<file path="src/rtl/rgb_pwm_driver.sv">
// Three-channel PWM LED driver with a one-deep duty buffer that is applied only at PWM
// period boundaries, so the pins never glitch mid-period.
module rgb_pwm_driver #(
  parameter int unsigned PWM_BITS   = 8,
  parameter int unsigned PRESCALE   = 47,
  parameter bit          ACTIVE_LOW = 1'b1
) (
  input  logic                clk,
  input  logic                rst,
  input  logic [PWM_BITS-1:0] duty_r,
  input  logic [PWM_BITS-1:0] duty_g,
  input  logic [PWM_BITS-1:0] duty_b,
  input  logic                duty_valid,
  output logic                duty_ready,
  output logic                frame_start,
  output logic                RGB_R,
  output logic                RGB_G,
  output logic                RGB_B
);

  localparam int unsigned PsW = (PRESCALE > 0) ? $clog2(PRESCALE + 1) : 1;
  localparam logic [PsW-1:0] PsLast = PsW'(PRESCALE);
  localparam logic [PWM_BITS-1:0] CntMax = '1;
  // The counter stops one short of all-ones so a full-scale duty stays lit across the wrap.
  localparam logic [PWM_BITS-1:0] CntLast = CntMax - PWM_BITS'(1);

  // Index 2 = red, 1 = green, 0 = blue.
  logic [2:0][PWM_BITS-1:0] act_q, act_d;
  logic [2:0][PWM_BITS-1:0] pend_q, pend_d;
  logic                     pend_full_q, pend_full_d;
  logic [PsW-1:0]           ps_q, ps_d;
  logic [PWM_BITS-1:0]      cnt_q, cnt_d;
  logic                     frame_q, frame_d;
  logic [2:0]               pin_q, pin_d;
  logic [2:0]               lit;
  logic                     tick;
  logic                     boundary;
  logic                     accept;

  assign tick     = (ps_q == PsLast);
  assign boundary = tick && (cnt_q == CntLast);
  assign accept   = duty_valid && !pend_full_q;

  always_comb begin
    ps_d        = tick ? '0 : ps_q + PsW'(1);
    cnt_d       = cnt_q;
    act_d       = act_q;
    pend_d      = pend_q;
    pend_full_d = pend_full_q;
    frame_d     = boundary;
    lit         = '0;

    if (tick) begin
      cnt_d = boundary ? '0 : cnt_q + PWM_BITS'(1);
    end

    // accept needs an empty buffer and apply needs a full one, so they never collide.
    if (accept) begin
      pend_d      = {duty_r, duty_g, duty_b};
      pend_full_d = 1'b1;
    end else if (boundary && pend_full_q) begin
      act_d       = pend_q;
      pend_full_d = 1'b0;
    end

    for (int i = 0; i < 3; i++) begin
      lit[i] = (cnt_q < act_q[i]);
    end
    pin_d = lit ^ {3{ACTIVE_LOW}};
  end

  always_ff @(posedge clk or posedge rst) begin
    if (rst) begin
      ps_q        <= '0;
      cnt_q       <= '0;
      act_q       <= '0;
      pend_q      <= '0;
      pend_full_q <= 1'b0;
      frame_q     <= 1'b0;
      pin_q       <= {3{ACTIVE_LOW}};
    end else begin
      ps_q        <= ps_d;
      cnt_q       <= cnt_d;
      act_q       <= act_d;
      pend_q      <= pend_d;
      pend_full_q <= pend_full_d;
      frame_q     <= frame_d;
      pin_q       <= pin_d;
    end
  end

  assign duty_ready  = !pend_full_q;
  assign frame_start = frame_q;
  assign RGB_R       = pin_q[2];
  assign RGB_G       = pin_q[1];
  assign RGB_B       = pin_q[0];

endmodule

</file>
<file path="config.mk">
export PLATFORM = asap7
export DESIGN_NAME = rgb_pwm_driver
export DESIGN_NICKNAME = d
export VERILOG_FILES = /design/src/rtl/rgb_pwm_driver.sv
export SDC_FILE = /design/constraint.sdc
export NUM_CORES = 1
export LEC_CHECK = 0
export BUFFER_PORTS_ARGS = -buffer_cell BUFx2_ASAP7_75t_R
export CAP_MARGIN = 20
export CORE_MARGIN = 1
export CORE_UTILIZATION = 54
export CORNER = BC
export DETAILED_ROUTE_END_ITERATION = 10
export PLACE_DENSITY = 0.85
export SLEW_MARGIN = 20
export SYNTH_ARGS = -nofsm -noshare
export SYNTH_HDL_FRONTEND = slang
export SYNTH_SLANG_ARGS = --single-unit
</file>
<file path="constraint.sdc">
# times in ps, capacitances in fF
create_clock -name clk -period 220 [get_ports clk]
set_input_delay 44 -clock clk [delete_from_list [all_inputs] [get_ports clk]]
set_output_delay 44 -clock clk [all_outputs]
set_load 2 [all_outputs]
</file>
* Word-level counts from Yosys, hierarchy flattened
Index checks and enable logic that the tools add are counted.
Word-level totals: bits in registers 67, logic and storage cells 30
Operators by class: order comparisons 3, reductions and logical operators 6, equality and inequality tests 2, bitwise operators 2, muxes and demuxes 4, add/sub/neg operators 2
Operators with widths (number):
- $lt 8x8->1 | 3
- $add 8x1->8 const B | 1
- $eq 8x8->1 const B | 1
- $mux 8 | 1
- $add 6x1->6 const B | 1
- $eq 6x6->1 const B | 1
- $mux 6 | 1
- $logic_and 1x1->1 | 3
- $not 3->3 | 1
- $mux 1 | 2
- $reduce_and 2->1 | 1
- $reduce_bool 2->1 | 1
- $logic_not 1->1 | 1
- $not 1->1 | 1

* Depth between registers and ports, before layout
Gate-level depths: netlist of run 1.
depth after elaboration 5, mapped depth 6

* Worst setup path after synthesis of run 1
Ideal clock, no wire load.
path kind register to register, start register ps_q[0], end register act_q[22] in the netlist's numbering, data arrival time 196.6 ps, cell stages (with the launch flop) 7, slack 8.2 ps, period minus slack after synthesis 211.8 ps, cells stage by stage DFFASRHQNx1 > OR4x2 > OR3x2 > OR3x2 > BUFx6f > AND2x2 > AOI21x1
On the way: word-level cells in the longest chain between the ends 4
Ends and longest elaborated chain:
- start: declaration | RTL line 31 | logic [PsW-1:0] ps_q, ps_d;
- start signal: assignment | RTL line 82 | ps_q <= ps_d;
- $eq 6x6->1 | RTL line 40 | assign tick = (ps_q == PsLast);
- $logic_and 1x1->1 | RTL line 41 | assign boundary = tick && (cnt_q == CntLast);
- $logic_and 1x1->1 | RTL line 61 | end else if (boundary && pend_full_q) begin
- $reduce_and 2->1 (no line)
- end signal: assignment | RTL line 84 | act_q <= act_d;
- end: declaration | RTL line 28 | logic [2:0][PWM_BITS-1:0] act_q, act_d;
No other way between the ends. A chain may end at the register's enable or synchronous reset.

* Final worst setup path of run 1
start register ps_q[3], end register act_q[23] in the netlist's numbering
Same word-level chain as after synthesis.

==> results of run 1 <==
layer usage:
metal  GRT usage [%]  wire length (um)  up-vias
M1                 -                 -     1112
M2             18.76               291     1690
M3             15.92               404      155
M4             2.971                71       16
M5             2.312                19        0
M6                 0                 0        0
M7                 0                 0        -
cell usage in the layout, fill, tap and decap left out, drive strengths merged:
| cell | instances |
|---|---|
| AND2 | 30 |
| AND3 | 8 |
| AO21 | 8 |
| AO22 | 4 |
| AO221 | 3 |
| AOI21 | 24 |
| BUF | 60 |
| DFFASRHQN | 67 |
| INV | 23 |
| MAJ | 3 |
| NAND2 | 28 |
| NOR2 | 1 |
| NOR3 | 1 |
| OA21 | 28 |
| OA211 | 6 |
| OA22 | 3 |
| OA221 | 1 |
| OA222 | 1 |
| OA31 | 1 |
| OAI21 | 2 |
| OR2 | 8 |
| OR3 | 7 |
| OR4 | 4 |
| OR5 | 2 |
| TIEHI | 67 |
| XNOR2 | 7 |
| XOR2 | 2 |
area by class of cell:
| class | count | area (um^2) | share of cell area, % |
|---|---|---|---|
| Inverter | 20 | 0.8894 | 1.593 |
| Timing Repair Buffer | 47 | 3.718 | 6.658 |
| Clock buffer | 13 | 1.210 | 2.167 |
| Tie cell | 67 | 2.931 | 5.248 |
| Sequential cell | 67 | 25.40 | 45.48 |
| Multi-Input combinational cell | 182 | 19.46 | 34.86 |
| Clock inverter | 3 | 0.2479 | 0.4439 |
| Tap cell | 68 | 1.983 | 3.551 |
through the flow:
step                std cells  area (um^2)
floorplan                 345        49.43
global placement          450        54.25
detailed placement        450        54.25
CTS                       466        55.74
global route              467        55.84
finish                    467        55.84
state kept, by name (all words and copies together), names as in the netlist:
signal and flops:
frame_start 1, pend_full_q 1, pend_q 24, pin_q 3
act_q 24, ps_q 6, cnt_q 8
final timing paths:
path / endpoint / from / cells after the start
setup / recovery: act_q[23] / ps_q[3] / 5
hold / removal: pend_q[1] / duty_b[1] / 2
setup reg to reg: act_q[23] / ps_q[3] / 5
hold reg to reg: act_q[22] / pend_q[22] / 1
max in group asynchronous: pend_q[23] / rst / 3
min in group asynchronous: act_q[18] / rst / 2
power by group through the flow:
stage          clock network, W  registers, W  logic (W)
4_1_cts                0.000291      0.000359  0.0000706
3_3_place_gp                  0      0.000369  0.0000692
6_report               0.000291      0.000359  0.0000709
5_1_grt                0.000305      0.000361  0.0000750
2_1_floorplan                 0      0.000368  0.0000546
3_5_place_dp                  0      0.000370  0.0000703
kinds of logic after synthesis:
group / share of synthesized area, %
adders and majority gates: 0.8461
buffers and inverters: 3.761
xor gates and xnor gates: 3.102
DFF: 54.59
AOI/OAI and AO/OA: 20.03
other: 0.09401
and+or+nand+nor: 17.58
timing repair:
item,CTS,global route
cloned,0,1
setup buffers,0,0
endpoints found under the setup margin,21,24
pin swaps,0,1
resized for setup,1,0
critical path, cell delays in order, from the launching register on:
cell	delay (ps)
DFFASRHQNx1	48
OR4x2	40
OR3x2	34
OR3x4	43
AND2x2	21
AOI21x1	9
==> results.txt, run 1 <==
----------------------------------------------------
[Status]
  Result of the run ... complete, no violations

[Synthesis]
  Sequential-to-total area share from yosys stat ... 54.59%
  Number of distinct standard cells referenced by the synthesized netlist ... 33
  Area contributors post-synth ... DFFASRHQNx1 55%, OA21x2 6.1%, AOI21x1 6.0%, NAND2x1 5.3%, AND2x2 5.1%
  Mean post-synth cell area ... 0.1668 um^2
  Cell area after synthesis ... 46.53 um^2
  Fraction of registers with async set or reset after synthesis ... 100.0%
  Yosys warnings ... 1
  Most numerous cell types in the synthesized netlist ... 67 x DFFASRHQNx1, 28 x NAND2x1, 28 x OA21x2, 27 x AND2x2, 24 x AOI21x1
  Most used standard cell by instance count after synthesis ... DFFASRHQNx1
  Synth Flop Type ... DFFASRHQNx1
  Number of synthesized register bits ... 67
  Portion of synthesized cell area occupied by the leading cell type ... 54.59%
  Synthesized instance count ... 279
  Cell taking the most area after synthesis ... DFFASRHQNx1

[Power and ir drop]
  Total power divided by cell area ... 12920 nW/um^2
  Clock network power share ... 40.4%
  Peak supply drop ... 3.474 mV
  Internal cell power ... 0.0005016 W
  Pleak ... 29.30 nW
  Net load switching power ... 0.0002198 W
  Sequential Power Share ... 49.8%
  Sum of internal, switching and leakage power ... 0.0007214 W
  Comb power frac ... 9.8%
  Fraction of power spent switching nets ... 30.47%

[Setup path]
  Critical-path maximum fanout ... 13
  Data arrival time at the worst-slack endpoint ... 246 ps
  R2r setup slk ... 5 ps
  Crit path capture type ... flop
  Required time worst endpoint ... 252 ps
  Critical path start-end classification ... reg2reg
  CP startpoint kind ... flop

[Clock network]
  # hold bufs at CTS ... 0
  Clock buffer depth ... 2
  Clock insertion delay at the later pin of the skew report ... 46 ps
  Number of clock buffers inserted by TritonCTS ... 9
  TritonCTS clock tree ... built
  Clk sinks ... 67
  Clock slew at the register clock pins of the worst setup and hold paths ... 26 ps
  H-tree depth reported by CTS ... 3
  Root buf cell ... BUFx2

[Timing]
  Post-route setup slack ... 5.190 ps
  Final setup fails ... 0
  Accumulated negative setup slack ... 0 ps
  Slew at the pin closest to its max-slew limit ... 91.46 ps
  Setup repair after global routing missed its margin ... false
  Fin crit share ... 97.64%
  Highest attainable clock frequency ... 4655 MHz
  Pins Over Slew Limit ... 0
  Shortest period the worst path allows ... 214.8 ps
  Clock skew ... 4.277 ps
  Hold violation total from the final report ... 0
  Smallest hold slack ... 9.531 ps
  Max transition margin ... 71.42%

[Placed design]
  Pre-CTS setup slack ... 0.3141 ps
  Post-DP HPWL ... 567.4 um
  Final weighted congestion of routability-driven global placement ... 0.6302
  Count of buffers inserted at the top-level ports ... 31

[Detailed routing]
  Aggregate routed wire length ... 787 um
  Count of TritonRoute iterations in the first routing pass ... 4
  Antenna Nets Post-Route ... 0
  First-iteration detailed-routing DRC count ... 47
  Wirelength per Cell ... 1.685 um
  DRC violation count after routing ... 0
  Vias per cell ... 6.366
  Total number of vias ... 2973

[Cells and area]
  Syn-to-layout area delta ... 20.02%
  Net count of the finished layout ... 421
  Final standard cell utilization of the core ... 65.88%
  # fillers ... 432
  Proportion of layout cells with a drive suffix above 1 ... 39.85%
  Diode insertion count for antenna repair ... 0

[Floorplanning]
  Die extent in x ... 11.28 um
  Total die area ... 127.3 um^2
  Number of placement rows ... 34
  Effective utilization at floorplan ... 54.89%
  Core outline area ... 84.77 um^2
  Die Ht ... 11.28 um
  Ports ... 32

[Global route]
  Pin count of the biggest net entering global routing ... 33
  Grt total ovfl ... 0
  Number of global-route vias before repair ... 2852
  Combined global-route utilization of all metal layers ... 8.112%
  First-pass GRT wire length ... 1292 um

[Run]
  Total of max-cap violations ... 0

[Worst hold path]
  Kind of path behind the tightest hold check ... in2reg

----------------------------------------------------
Note: power is estimated with default switching activity, not from simulation.
==> run 2, diff against run 1 <==
==> constraint.sdc (replaced) <==
# times in ps, capacitances in fF
create_clock -name clk -period 220 [get_ports clk]
set_input_delay 22 -clock clk [delete_from_list [all_inputs] [get_ports clk]]
set_output_delay 22 -clock clk [all_outputs]
set_load 2 [all_outputs]
==> run 2 against run 1 <==
Net effect: die area did not move; final area up 6.8%; sequential cell count unchanged; clock power is 19% higher; fmax fell by 0.33%; routed wire length up 3.4%; power rose by 10%; clock skew grew 0.43 ps; setup slack lost 0.71 ps; non-clock buffer count is 48 higher; sequential share of layout area shrank 2.9 points; via count is 6.3% higher; critical endpoint is now act_q[6]; largest power group unchanged.
==> results.txt, run 2 (synthesis gave the netlist of run 1 again) <==
----------------------------------------------------
[Timing]
  Fin crit share ... 97.96%
  Hold violation total from the final report ... 0
  Clock skew ... 4.705 ps
  Highest attainable clock frequency ... 4640 MHz
  Shortest period the worst path allows ... 215.5 ps
  Pins Over Slew Limit ... 0
  Slew at the pin closest to its max-slew limit ... 92.89 ps
  Final setup fails ... 0
  Setup repair after global routing missed its margin ... false
  Accumulated negative setup slack ... 0 ps
  Max transition margin ... 70.97%

[Run]
  Total of max-cap violations ... 0

[Setup path]
  Crit path capture type ... flop
  Critical-path maximum fanout ... 13
  CP max stage delay ... 57 ps
  Crit path max-delay family ... simple AND/OR/NAND/NOR gates
  Count of buffering cells on the critical path with inverters included ... 0
  Most prevalent standard cell on the critical path ... OR4x1
  Required time worst endpoint ... 251 ps
  CP cell instances ... OR4x1 -> OR4x1 -> OR3x4 -> AND2x2 -> AOI21x1
  Data arrival time at the worst-slack endpoint ... 246 ps
  Critical path start-end classification ... reg2reg
  Slowest library cell on the worst path ... DFFASRHQNx1
  CP startpoint kind ... flop

[Cells and area]
  Largest registers ... act_q (24), pend_q (24), cnt_q (8)
  Diode insertion count for antenna repair ... 0
  Most common library cell in the layout ignoring fill and taps ... BUFx2
  Net count of the finished layout ... 469
  Commonest cells after routing, fill and taps aside ... 90 x BUFx2, 67 x DFFASRHQNx1, 67 x TIEHIx1
  Proportion of layout cells with a drive suffix above 1 ... 46.19%
  Non-filler cells in the finished layout ... 514
  Syn-to-layout area delta ... 28.24%

[Floorplanning]
  Die Ht ... 11.28 um
  Effective utilization at floorplan ... 54.89%
  Number of placement rows ... 34
  Die extent in x ... 11.28 um
  Ports ... 32
  Core outline area ... 84.77 um^2
  Total die area ... 127.3 um^2

[Placed design]
  Number of placed instances with taps included ... 448
  Count of buffers inserted at the top-level ports ... 31
  Final weighted congestion of routability-driven global placement ... 0.6090
  Post-DP HPWL ... 549.4 um

[Global route]
  Grt total ovfl ... 0
  Combined global-route utilization of all metal layers ... 8.380%
  Number of global-route vias before repair ... 3058
  First-pass GRT wire length ... 1350 um
  Pin count of the biggest net entering global routing ... 42

[Detailed routing]
  Antenna Nets Post-Route ... 0
  DRC violation count after routing ... 0
  WL M2 ... 275 um
  Wirelength per Cell ... 1.584 um
  Routed M4 length ... 92 um
  First-iteration detailed-routing DRC count ... 78
  Total number of vias ... 3160
  Count of TritonRoute iterations in the first routing pass ... 4
  M3 layer wire length in the routed design ... 420 um
  Aggregate routed wire length ... 814 um
  Vias per cell ... 6.148

[Clock network]
  Post-CTS setup buffer count ... 0
  Number of clock buffers inserted by TritonCTS ... 9
  Clock slew at the register clock pins of the worst setup and hold paths ... 25 ps
  Root buf cell ... BUFx2
  Clock insertion delay at the later pin of the skew report ... 46 ps
  H-tree depth reported by CTS ... 3
  TritonCTS clock tree ... built
  Clock buffer depth ... 2
  Clk sinks ... 67

[Worst hold path]
  Kind of path behind the tightest hold check ... in2async

[Power and ir drop]
  Pleak ... 31.74 nW
  Clock network power share ... 43.5%
  Total power divided by cell area ... 13310 nW/um^2
  Internal cell power ... 0.0005723 W
  Comb power frac ... 11.3%
  Sequential Power Share ... 45.2%
  Net load switching power ... 0.0002218 W
  Fraction of power spent switching nets ... 27.94%
  Peak supply drop ... 4.276 mV

[Status]
  Result of the run ... complete, no violations

----------------------------------------------------
run 2: cell count changes in the layout (fill, tap and decap cells not counted):
cell    delta
BUFx8      -1
BUFx6f     +1
INVx5      -1
INVx4      +1
BUFx12     +3
BUFx2     +48
BUFx3      -3
INVx3      -1
run 2: cell type report:
type / instances / area [um^2]
tap: 68 / 1.983
sequential: 67 / 25.40
timing repair buffer: 95 / 7.246
fill: 369 / 25.11
clock inverter: 2 / 0.1604
clock buffer: 13 / 1.589
tie: 67 / 2.931
inverter: 20 / 0.8894
multi-input combinational: 182 / 19.46
run 2: repair_timing:
action	4_1_cts	5_1_grt
endpoints found under the hold margin	48	5
gates resized for setup	1	0
hold buffers	45	5
pin swaps	0	1
gates cloned	0	1
endpoints found under the setup margin	24	24
run 2: worst reg2reg max path, stage delays in order (launching register included):
cell	delay [ps]
DFFASRHQNx1	57
OR4x1	31
OR4x1	36
OR3x4	45
AND2x2	24
AOI21x1	8
run 2: final timing paths:
path | start | end | slack (ps) | cells past startpoint
max | cnt_q[1] | act_q[6] | 4 | 5
min | rst | ps_q[0] | 0.4 | 3
max reg2reg | cnt_q[1] | act_q[6] | 4 | 5
min reg2reg | pend_q[21] | act_q[21] | 39 | 1
max in group asynchronous | rst | pend_q[15] | 150 | 4
min in group clk | duty_g[3] | pend_q[11] | 2 | 3
run 2: stage by stage:
| step | total power, W | setup slack [ps] | utilization (%) | hold slack [ps] | cell area, um^2 |
|---|---|---|---|---|---|
| 6_report | 0.0007941 | 4.477 | 70.38 | 0.3808 | 59.66 |
| 4_1_cts | 0.0007910 | 1.011 | 69.83 | 0.03129 | 59.19 |
| 5_1_grt | 0.0008151 | 1.383 | 70.38 | 0.003796 | 59.66 |
| 3_3_place_gp | 0.0004376 | 3.722 | 63.86 | 38.28 | 54.14 |
| 2_1_floorplan | 0.0004227 | 8.217 | - | 26.43 | 49.41 |
| 3_5_place_dp | 0.0004390 | 2.087 | 63.86 | 38.48 | 54.14 |
run 2: power groups by stage:
stage / Combinational, W / Clock [W] / Sequential [W]
finish: 0.0000899 / 0.000345 / 0.000359
global placement: 0.0000681 / 0 / 0.000369
CTS: 0.0000869 / 0.000345 / 0.000359
global route: 0.0000949 / 0.000360 / 0.000360
floorplan: 0.0000545 / 0 / 0.000368
detailed placement: 0.0000695 / 0 / 0.000369
run 2: routing by layer:
metal | GRT usage (%) | share of wire [%] | vias to the layer above
M1 | - | - | 1207
M2 | 18.05 | 34 | 1733
M3 | 17.05 | 52 | 194
M4 | 3.132 | 11 | 26
M5 | 2.949 | 3.1 | 0
M6 | 0 | 0 | 0
M7 | 0 | 0 | -
==> run 3, diff against run 2 <==
CORE_UTILIZATION = 59   (was 54)
PLACE_DENSITY = 0.88   (was 0.85)
clock period = 200 ps   (was 220 ps; I/O delays follow)
==> run 3 against run 2 <==
Net effect: first-iteration DRC count increased by 6.4%; critical endpoint is now act_q[12]; final area increased by 2.1%; combinational power increased by 12%; critical path type unchanged; clock power decreased by 5%; die area decreased by 7.0%; sequential cell count unchanged; routed wire length increased by 6.5%; worst hold slack improved by 8.5 ps; non-clock buffer count increased by 16; sequential power increased by 10%; fmax increased by 8.4%; largest power group unchanged; largest cell class unchanged.
==> results.txt, run 3 (synthesis gave the netlist of run 1 again) <==
----------------------------------------------------
[Status]
  Result of the run ... complete, no violations

[Cells and area]
  Proportion of layout cells with a drive suffix above 1 ... 47.94%
  Non-filler cells in the finished layout ... 525
  Largest registers ... act_q (24), pend_q (24), cnt_q (8)
  Syn-to-layout area delta ... 30.90%
  Most common library cell in the layout ignoring fill and taps ... BUFx2
  Final standard cell utilization of the core ... 80.08%
  Diode insertion count for antenna repair ... 0
  # fillers ... 291
  Net count of the finished layout ... 484
  Commonest cells after routing, fill and taps aside ... 92 x BUFx2, 67 x DFFASRHQNx1, 67 x TIEHIx1

[Global route]
  Combined global-route utilization of all metal layers ... 9.230%
  Pin count of the biggest net entering global routing ... 35
  Number of global-route vias before repair ... 3271
  Grt total ovfl ... 0
  First-pass GRT wire length ... 1434 um

[Floorplanning]
  Total die area ... 118.4 um^2
  Core outline area ... 76.05 um^2
  Die extent in x ... 10.88 um
  Die Ht ... 10.88 um
  Effective utilization at floorplan ... 61.18%
  Ports ... 32
  Number of placement rows ... 32

[Placed design]
  Count of buffers inserted at the top-level ports ... 31
  Number of placed instances with taps included ... 456
  Final weighted congestion of routability-driven global placement ... 0.5858
  Post-DP HPWL ... 580.7 um

[Power and ir drop]
  Pleak ... 34.28 nW
  Total power divided by cell area ... 13570 nW/um^2
  Clock network power share ... 39.9%
  Sequential Power Share ... 47.9%
  Net load switching power ... 0.0002486 W
  Fraction of power spent switching nets ... 30.08%
  Peak supply drop ... 3.323 mV
  Internal cell power ... 0.0005778 W
  Sum of internal, switching and leakage power ... 0.0008264 W
  Comb power frac ... 12.3%

[Clock network]
  Clock slew at the register clock pins of the worst setup and hold paths ... 26 ps
  Clock buffer depth ... 2
  Clk sinks ... 67
  Clock insertion delay at the later pin of the skew report ... 47 ps
  Root buf cell ... BUFx2
  H-tree depth reported by CTS ... 3
  TritonCTS clock tree ... built
  Number of clock buffers inserted by TritonCTS ... 9

[Detailed routing]
  DRC violation count after routing ... 0
  M3 layer wire length in the routed design ... 455 um
  Count of TritonRoute iterations in the first routing pass ... 4
  Vias per cell ... 6.272
  Routed M4 length ... 86 um
  Wirelength per Cell ... 1.651 um
  Antenna Nets Post-Route ... 0
  WL M2 ... 293 um
  Total number of vias ... 3293
  First-iteration detailed-routing DRC count ... 83
  Aggregate routed wire length ... 867 um

[Setup path]
  Crit path capture type ... flop
  Critical path start-end classification ... reg2reg
  Crit path max-delay family ... simple AND/OR/NAND/NOR gates
  CP cell instances ... OR4x1 -> OR4x1 -> OR3x2 -> BUFx4f -> AND2x2 -> AOI21x1
  Critical-path maximum fanout ... 6
  Endpoint of the worst register-to-register path ... act_q[12]
  Required time worst endpoint ... 231 ps
  Critical register-to-register path startpoint ... cnt_q[3]
  CP startpoint kind ... flop
  Most prevalent standard cell on the critical path ... OR4x1
  Count of buffering cells on the critical path with inverters included ... 1
  Number of cell instances on the worst register-to-register path ... 6
  CP max stage delay ... 46 ps
  R2r setup slk ... 1 ps
  Data arrival time at the worst-slack endpoint ... 230 ps
  Slowest library cell on the worst path ... DFFASRHQNx1

[Worst hold path]
  Kind of path behind the tightest hold check ... in2reg
  Hold endpoint ... pend_q[5]
  Startpoint of the tightest hold check path ... duty_b[5]
  Count of cells along the worst hold path ... 4

[Timing]
  Max transition margin ... 68.72%
  Pins Over Slew Limit ... 0
  Clock skew ... 4.748 ps
  Slew at the pin closest to its max-slew limit ... 100.1 ps
  Shortest period the worst path allows ... 198.8 ps
  Highest attainable clock frequency ... 5030 MHz
  Fin crit share ... 99.41%
  Setup repair after global routing missed its margin ... true
  Hold violation total from the final report ... 0
  Final setup fails ... 0

[Run]
  Total of max-cap violations ... 0

----------------------------------------------------
## run 3: cell count changes in the layout (fill, tap and decap cells not counted), sizes merged
cell  delta
INV      +1
BUF     +15
OR3      -1
## run 3: worst max-delay path by stage
stage,from,end,slack (ps),cells past startpoint
after floorplan,ps_q[0],act_q[22],-12,6
after global placement,ps_q[3],cnt_q[5],10,6
after detailed placement,ps_q[3],cnt_q[4],6,6
after CTS,ps_q[3],cnt_q[5],0.7,6
after global routing,cnt_q[1],act_q[12],-3,6
final,cnt_q[3],act_q[12],1,6
## run 3: what timing repair did
| action | CTS | global route |
|---|---|---|
| hold endpoints to repair | 48 | 2 |
| setup endpoints to repair | 0 | 24 |
| hold buffers | 51 | 1 |
| setup buffers | 0 | 1 |
| gates resized for setup | 0 | 5 |
## run 3: area by class of cell
type,count,area (um^2),share of cell area [%]
sequential,67,25.40,41.70
multi-input combinational,181,19.45,31.94
timing repair buffer,111,8.879,14.58
tie,67,2.931,4.812
tap,64,1.866,3.064
clock buffer,12,1.239,2.035
inverter,20,0.8894,1.460
clock inverter,3,0.2479,0.4070
## run 3: stage by stage
step	instance area, um^2	setup slack [ps]	hold slack (ps)	setup TNS, ps
final	60.90	1.178	8.843	0
after global routing	60.90	-3.437	6.499	-37.98
after CTS	60.51	0.7053	0.3447	0
after detailed placement	55.30	6.240	36.40	0
after global placement	55.30	9.885	36.30	0
after floorplan	49.53	-11.61	24.43	-207.7
## run 3: tightest hold or removal path: stages
cell and delay (ps):
BUFx2 10, BUFx2 12, BUFx2 12, OA21x2 16
## run 3: power groups by stage
stage / Sequential [W] / Clock (W) / Combinational [W]
6_report: 0.000396 / 0.000329 / 0.000101
5_1_grt: 0.000397 / 0.000344 / 0.000106
4_1_cts: 0.000395 / 0.000327 / 0.0000986
3_5_place_dp: 0.000406 / 0 / 0.0000770
3_3_place_gp: 0.000406 / 0 / 0.0000756
2_1_floorplan: 0.000405 / 0 / 0.0000600
## run 3: per-layer routing
metal,up-vias,part of all wire [%],GRT usage (%)
M7,-,0,0
M6,0,0,0
M5,0,3.6,3.542
M4,37,9.9,3.109
M3,194,52,19.01
M2,1827,34,19.62
M1,1235,-,-
